==> config.mk <==
export PLATFORM = asap7
export DESIGN_NAME = wb_regfile
export DESIGN_NICKNAME = d
export VERILOG_FILES = /design/src/rtl/wb_regfile_pkg.sv /design/src/rtl/wb_regfile_core.sv /design/src/rtl/wb_regfile.sv
export SDC_FILE = /design/constraint.sdc
export NUM_CORES = 2
export LEC_CHECK = 0
export ABC_AREA = 1
export BUFFER_PORTS_ARGS = -buffer_cell BUFx2_ASAP7_75t_R
export CELL_PAD_IN_SITES_DETAIL_PLACEMENT = 1
export CELL_PAD_IN_SITES_GLOBAL_PLACEMENT = 2
export CORE_MARGIN = 2
export CORE_UTILIZATION = 35
export CORNER = TC
export CTS_CLUSTER_DIAMETER = 50
export DETAILED_ROUTE_END_ITERATION = 8
export GPL_TIMING_DRIVEN = 0
export PLACE_DENSITY = 0.69
export SYNTH_ARGS = -nofsm -noshare
export SYNTH_HDL_FRONTEND = slang
export SYNTH_HIERARCHICAL = 1
export SYNTH_MINIMUM_KEEP_SIZE = 0
export SYNTH_SLANG_ARGS = --single-unit
==> constraint.sdc <==
# times in ps, capacitances in fF
create_clock -name clk -period 6050 [get_ports clk]
set_input_delay 1210 -clock clk [delete_from_list [all_inputs] [get_ports clk]]
set_output_delay 1210 -clock clk [all_outputs]
set_load 1 [all_outputs]
==> src/rtl/wb_regfile_pkg.sv <==
// Shared pipeline constants, write-port payload and write-back source helper.
package wb_regfile_pkg;

    localparam int unsigned XLEN       = 32;
    localparam int unsigned NREGS      = 32;
    localparam int unsigned REG_ADDR_W = 5;
    localparam int unsigned CNT_W      = 32;

    localparam logic [REG_ADDR_W-1:0] ZERO_REG = REG_ADDR_W'(0);

    localparam logic WB_SRC_ALU = 1'b0;
    localparam logic WB_SRC_MEM = 1'b1;

    // Register file write port; en is already qualified as a real commit
    typedef struct packed {
        logic                  en;
        logic [REG_ADDR_W-1:0] addr;
        logic [XLEN-1:0]       data;
    } rf_wr_t;

    function automatic logic [XLEN-1:0] wb_select(
        input logic            mem_to_reg,
        input logic [XLEN-1:0] load_data,
        input logic [XLEN-1:0] alu_res
    );
        return (mem_to_reg == WB_SRC_MEM) ? load_data : alu_res;
    endfunction

endpackage

==> src/rtl/wb_regfile_core.sv <==
// 31-entry integer register file: one write port, two combinational read
// ports with x0 hardwired to zero and write-first bypass.
module regfile_core
    import wb_regfile_pkg::*;
(
    input  logic                  clk,
    input  logic                  rst,
    input  rf_wr_t                wr,
    input  logic [REG_ADDR_W-1:0] rs1_addr,
    input  logic [REG_ADDR_W-1:0] rs2_addr,
    output logic [XLEN-1:0]       rs1_data,
    output logic [XLEN-1:0]       rs2_data
);

    // x0 has no storage; entries start at index 1
    logic [XLEN-1:0] regs [1:NREGS-1];

    always_ff @(posedge clk or posedge rst) begin
        if (rst) begin
            for (int unsigned i = 1; i < NREGS; i++) begin
                regs[REG_ADDR_W'(i)] <= '0;
            end
        end else if (wr.en && (wr.addr != ZERO_REG)) begin
            regs[wr.addr] <= wr.data;
        end
    end

    always_comb begin
        rs1_data = '0;
        if (rs1_addr == ZERO_REG) begin
            rs1_data = '0;
        end else if (wr.en && (wr.addr == rs1_addr)) begin
            rs1_data = wr.data;
        end else begin
            rs1_data = regs[rs1_addr];
        end
    end

    always_comb begin
        rs2_data = '0;
        if (rs2_addr == ZERO_REG) begin
            rs2_data = '0;
        end else if (wr.en && (wr.addr == rs2_addr)) begin
            rs2_data = wr.data;
        end else begin
            rs2_data = regs[rs2_addr];
        end
    end

endmodule

==> src/rtl/wb_regfile.sv <==
// Write-back stage: source select, commit qualification, commit counter and
// the integer register file.
module wb_regfile
    import wb_regfile_pkg::*;
(
    input  logic                  clk,
    input  logic                  rst,
    input  logic [XLEN-1:0]       MEMWB_LoadData,
    input  logic [XLEN-1:0]       MEMWB_AluRES,
    input  logic [REG_ADDR_W-1:0] MEMWB_rd,
    input  logic                  MEMWB_WriteBack,
    input  logic                  MEMWB_MemToReg,
    input  logic [REG_ADDR_W-1:0] ID_rs1,
    input  logic [REG_ADDR_W-1:0] ID_rs2,
    output logic [XLEN-1:0]       RF_rs1_data,
    output logic [XLEN-1:0]       RF_rs2_data,
    output logic [XLEN-1:0]       WB_data,
    output logic [CNT_W-1:0]      WB_count
);

    logic              commit;
    rf_wr_t            rf_wr;
    logic [CNT_W-1:0]  count_q;

    assign WB_data = wb_select(MEMWB_MemToReg, MEMWB_LoadData, MEMWB_AluRES);

    // Writes to x0 are dropped entirely and never counted
    assign commit = MEMWB_WriteBack && (MEMWB_rd != ZERO_REG);

    assign rf_wr.en   = commit;
    assign rf_wr.addr = MEMWB_rd;
    assign rf_wr.data = WB_data;

    always_ff @(posedge clk or posedge rst) begin
        if (rst) begin
            count_q <= '0;
        end else if (commit) begin
            count_q <= count_q + CNT_W'(1);
        end
    end

    assign WB_count = count_q;

    regfile_core u_core (
        .clk      (clk),
        .rst      (rst),
        .wr       (rf_wr),
        .rs1_addr (ID_rs1),
        .rs2_addr (ID_rs2),
        .rs1_data (RF_rs1_data),
        .rs2_data (RF_rs2_data)
    );

endmodule

# Word-level counts from Yosys, hierarchy flattened
# Cells that the tools add are included.
[totals] out_inout_bits=128 elab_cells=64 input_bits=83 regBits=1024
[op_classes] muxes=14 n_bitwise=3 n_lt_le_gt_ge=4 reduce_logical=8 add_sub_neg=1 n_eq_ne=2
[op_table] op="bitwise mux 992 bit" count=1
[op_table] op="binary-select mux 32 bit (select 5 bit)" count=2
[op_table] op="2-to-1 mux 32 bit" count=10
[op_table] op="demux 32 bit (select 5 bit)" count=1
[op_table] op="adder 32 x 1 -> 32 bit, second input constant" count=1
[op_table] op=">= comparator 6 bit, second input constant" count=3
[op_table] op="NOT 5 -> 6 bit" count=3
[op_table] op="equality test 5 bit" count=2
[op_table] op="zero test 5 bit" count=2
[op_table] op="< comparator 6 x 1 -> 1 bit, second input constant" count=1
[op_table] op="logical AND 1 bit" count=5
[op_table] op="nonzero test 5 bit" count=1

# Logic depth before layout (Yosys ltp)
[logic_depth] word_depth=6 mapped_depth=11 mapped_depth_nobuf=9

# Cells and area by module
# Netlist, hierarchy kept.
[modules_own_cells] mod="regfile_core" area_each_um2=989.938 n_inst=1 cells_each=7756 seq_area_each_um2=376.047
[modules_own_cells] mod="wb_regfile" area_each_um2=36.246 n_inst=1 cells_each=298 seq_area_each_um2=12.131

# Least setup slack after synthesis
# OpenSTA, ideal clock, no wires.
[synth_timing] path_kind="in2out" from="input port MEMWB_rd[4]" to="output port RF_rs1_data[21]" required_ps=4840.0 path_stages=9 arrival_ps=1445.3 path_buffers=3 setup_slack_ps=3394.7 cell_sequence="NOR3x1 > AOI21x1 > BUFx6f > AND3x1 > AND2x2 > BUFx3 > BUFx3 > AO21x1 > AOI21x1"
[synth_via] elab_chain_cells=5
[synth_rtl] element="from (decl)" line="wb_regfile.sv:10" rtl="input logic [REG_ADDR_W-1:0] MEMWB_rd,"
[synth_rtl] element="nonzero test 5 bit" line="wb_regfile.sv:28" rtl="assign commit = MEMWB_WriteBack && (MEMWB_rd != ZERO_REG);"
[synth_rtl] element="logical AND 1 bit" line="wb_regfile.sv:28"
[synth_rtl] element="named net commit" line="wb_regfile.sv:21" rtl="logic commit;"
[synth_rtl] element="logical AND 1 bit" line="wb_regfile_core.sv:32" rtl="end else if (wr.en && (wr.addr == rs1_addr)) begin"
[synth_rtl] element="2-to-1 mux 32 bit" line="wb_regfile_core.sv:32"
[synth_rtl] element="2-to-1 mux 32 bit" line="wb_regfile_core.sv:30" rtl="if (rs1_addr == ZERO_REG) begin"
[synth_rtl] element="to (decl)" line="wb_regfile.sv:15" rtl="output logic [XLEN-1:0] RF_rs1_data,"
# The timed path passes the listed nets, and every way through them passes these cells.

# Worst setup path after layout
[layout_timing] from="input port ID_rs2[2]" to="output port RF_rs2_data[12]"
[layout_via] elab_chain_cells=6
[layout_rtl] element="from (decl)" line="wb_regfile.sv:14" rtl="input logic [REG_ADDR_W-1:0] ID_rs2,"
[layout_rtl] element="NOT 5 -> 6 bit (implied by the code)" line="wb_regfile_core.sv:46" rtl="rs2_data = regs[rs2_addr];"
[layout_rtl] element="binary-select mux 32 bit (select 5 bit)" line="wb_regfile_core.sv:46"
[layout_rtl] element="2-to-1 mux 32 bit (implied by the code) (2 in series)" line="wb_regfile_core.sv:46"
[layout_rtl] element="2-to-1 mux 32 bit" line="wb_regfile_core.sv:43" rtl="end else if (wr.en && (wr.addr == rs2_addr)) begin"
[layout_rtl] element="2-to-1 mux 32 bit (*)" line="wb_regfile_core.sv:41" rtl="if (rs2_addr == ZERO_REG) begin"
[layout_rtl] element="to (decl)" line="wb_regfile.sv:16" rtl="output logic [XLEN-1:0] RF_rs2_data,"
# Mark *: on every way between the ends. The rest lies on a longest branch, timed or not. The select of a mux whose other input is x is not followed.

==> summary by stage <==
Clock tree
The number of setup buffers added after CTS is 0. CTS built an H-tree with a depth of 3. After clock tree synthesis, the clock-pin slew on the worst setup and hold paths is 21 ps. The total of cells resized after clock tree synthesis is 0. The tree is rooted in a BUFx16f. TritonCTS built the clock tree. The clock latency on the worst-skew pair is 122 ps.

Clock tree synthesis inserted a total of 73 buffers. Clock tree synthesis found a total of 1,024 sinks. The longest clock path from root to sink contains 4 buffers. The number of hold buffers added after CTS was 0.

Final layout
Of the cells placed in the final design, the portion with a size suffix greater than 1 is 0.179. The repair_antennas step left the layout with diodes totalling 0. The final core area utilization is 0.397. The flip-flop and latch area is 388 sq um. The number of filler cells placed in the layout is 18,200.

The area growth from synthesis to layout is 12.3%. The area of the multi-input gates is 544 sq um. In the final design database the tool counted 9,461 nets.

Timing
The sum of negative setup slack is 0 ps. Timing would allow up to 349 MHz. The slew of the pin with the lowest slew margin is 280 ps. Setup repair after global routing left no endpoint under its margin. The number of max-slew violations in the final report came to 0. The final count of negative-setup-slack endpoints is 0. The count of final hold-check violations is 0. Of the available clock period, the critical path in the final layout requires 0.474. In the post-route analysis, the smallest setup slack over all paths is 3181 ps. The remaining max-slew budget at the tightest pin is 0.124. Clock skew on the completed layout was measured at 5.24 ps.

Counting I/O delays and the setup requirement, the final critical path takes 2869 ps.

Critical path
The most critical setup path has its startpoint at ID_rs2[2]. The worst register-to-register path ends at WB_count[28]. The number of cells on the worst reg-to-reg path is 6. The termination of the worst setup path is RF_rs2_data[12]. The critical path startpoint category is an input pin. The startpoint of the worst register-to-register path is WB_count[6]. The worst setup path is captured at an output port.

The largest fanout on the critical path is 10. The data required time of the worst path is 4840 ps. The flop-to-flop setup slack is 5759 ps. The critical path is of the input pin to output port type. Data on the critical path arrives at its endpoint at 1659 ps.

Placed design
The pre-CTS setup slack is 3211 ps. Routability-driven placement finished with a final weighted congestion of 0.716. In this run the tool buffered the top-level ports with 205 buffer cells. The detailed placement HPWL is 41,500 um.

Synthesis
The synthesized area divided by synthesized cell count is 0.127 sq um. The count of mapped cells out of synthesis is 8,054. The number of flip-flops and latches in the synthesized netlist is 1,024. Of the synthesized area, sequential elements account for 0.378. The total number of yosys warnings is 33. The number of distinct standard cells referenced by the synthesized netlist is 35. Summing every instance area after synthesis gives 1030 sq um.

Global routing
Entering global routing, the biggest net connects 54 pins. The total congestion overflow is 0. Across every metal layer, demand over resource in global routing totals 0.184. The number of global-route vias before repair is 73,800. The first global-routing pass estimated 68,600 um of wire.

Power and ir drop
The total power divided by cell area is 595 nW/um^2. IR analysis of the VDD net gives a maximum drop of 0.000474 V. For this design the static power due to leakage is 0.800 uW.

Route
After detailed routing, the number of remaining DRC violations is 0. The first routing iteration left 2,020 violations. Summed over all layers, the routed wires come to 54,700 um. Detailed routing inserted a total of 93,800 vias.

The count of TritonRoute iterations in the first routing pass is 5. The count of nets left with antenna violations after detail routing is 0. Dividing the detail-routed via count by the number of cells gives 9.36. Dividing the detail-routed wire length by the instance count gives 5.45 um.

Min path
The worst hold path belongs to the class register to register.

Die
The horizontal die dimension is 58.1 um. In this run the vertical extent of the chip is 58.1 um. The I/O pin count is 211.

The die footprint is 3380 sq um. The initial cell density of the core is 0.353. The region available for standard cell placement spans 2900 sq um.

The site row count is 199.

Outcome
The flow ran to the end, and the final reports show no timing, DRC or antenna violations.

Flow run
The count of maximum capacitance violations is 0.
-- flip-flops by register name, summed over array words and instances, names as in the netlist --
signal       count
u_core/regs    992
WB_count        32
-- layout by cell type (no fill, tap or decap), drive strengths merged --
master,n
AO21,1293
NOR2,1177
BUF,1054
DFFASRHQN,1024
TIEHI,1024
INV,885
NAND2,776
AOI21,693
OA21,474
OAI21,432
AOI22,172
AND3,103
NOR3,79
AND2,63
OAI22,55
AOI211,48
XOR2,27
OR3,20
XNOR2,10
AO221,8
NAND3,6
OR2,2
CKINVDC,2
OR5,1
-- routing by layer --
metal | up-vias | global-route usage | part of all wire | wire length (um)
M7 | - | 0.00199 | 0.0017 | 91
M6 | 12 | 0.00677 | 0.0049 | 267
M5 | 78 | 0.0585 | 0.051 | 2770
M4 | 1056 | 0.0997 | 0.16 | 8540
M3 | 8820 | 0.357 | 0.46 | 25000
M2 | 55900 | 0.386 | 0.33 | 18000
M1 | 27900 | - | - | -
-- final cells by class --
class / instances / share of cell area
inverters: 873 / 0.0333
well taps: 599 / 0.0152
flip-flops and latches: 1024 / 0.337
multi-input cells: 5439 / 0.472
clock buffers: 111 / 0.0329
clock inverters: 14 / 0.00142
tie cells: 1024 / 0.0389
repair buffers: 227 / 0.0211
plain buffers: 716 / 0.0480
-- per-stage QoR --
stage          total power [uW]  hold slack [ps]  instance area [sq um]  cells
6_report                    686             73.9                   1150  10000
5_1_grt                     697             76.1                   1150  10000
3_5_place_dp                457             74.0                   1110   9902
4_1_cts                     680             74.2                   1150  10000
2_1_floorplan               408             71.6                   1070   9076
3_3_place_gp                464             73.6                   1100   9880
-- where the power goes --
| group | total, uW | internal [uW] | switching [uW] | leakage [uW] |
|---|---|---|---|---|
| logic | 218 | 79.5 | 138 | 0.568 |
| clock network | 225 | 140 | 85.3 | 0.0619 |
| registers | 243 | 211 | 31.4 | 0.171 |
-- worst min path at each step --
stage	start	endpoint	slack [ps]	cells past startpoint
after floorplan	u_core/regs[655]	u_core/regs[655]	72	2
after global placement	u_core/regs[663]	u_core/regs[663]	74	2
after detailed placement	u_core/regs[134]	u_core/regs[134]	74	2
after CTS	u_core/regs[136]	u_core/regs[136]	74	2
after global routing	u_core/regs[144]	u_core/regs[144]	76	2
final	u_core/regs[137]	u_core/regs[137]	74	2
-- synthesized netlist by cell type --
master / n / area, sq um
NOR2x2: 1 / 0.146
OAI21x1: 432 / 50.4
INVx2: 5 / 0.292
AO221x1: 8 / 1.17
OR3x1: 20 / 1.75
AO21x1: 1293 / 113
BUFx2: 585 / 42.6
AOI22x1: 172 / 25.1
OA21x2: 474 / 48.4
OR2x2: 2 / 0.175
NOR3x1: 79 / 12.7
AND2x2: 63 / 5.51
BUFx3: 85 / 7.44
OAI22x1: 55 / 8.02
NOR2x1: 1176 / 103
INVx5: 1 / 0.102
BUFx6f: 4 / 0.583
BUFx4: 17 / 1.74
NAND2x1: 745 / 65.2
NAND3x1: 6 / 0.962
INVx4: 1 / 0.0875
INVx1: 866 / 37.9
TIEHIx1: 2 / 0.0875
AOI211x1: 48 / 8.40
BUFx5: 7 / 0.816
NAND2x2: 31 / 4.52
XNOR2x2: 10 / 1.60
XOR2x2: 26 / 4.17
DFFASRHQNx1: 1024 / 388
OR5x1: 1 / 0.117
AOI21x1: 693 / 80.8
AND3x1: 102 / 8.92
BUFx4f: 18 / 2.10
XOR2x1: 1 / 0.175
AND3x2: 1 / 0.102
-- cell families after synthesis --
logic type                count (synthesis)  share of synthesized area
other                                     2                  0.0000852
DFF                                    1024                      0.378
AOI/OAI and AO/OA                      3175                      0.327
buffers and inverters                  1589                     0.0913
xor gates and xnor gates                 37                    0.00580
and+or+nand+nor                        2227                      0.198
-- worst max-delay path: stages --
cell and delay [ps]:
BUFx2 34, INVx1 25, BUFx2 46, BUFx2 66, BUFx2 73, OAI21x1 43
AOI21x1 30, NAND2x1 34, AOI21x1 28, BUFx2 26
Note: power is estimated with default switching activity, not from simulation.
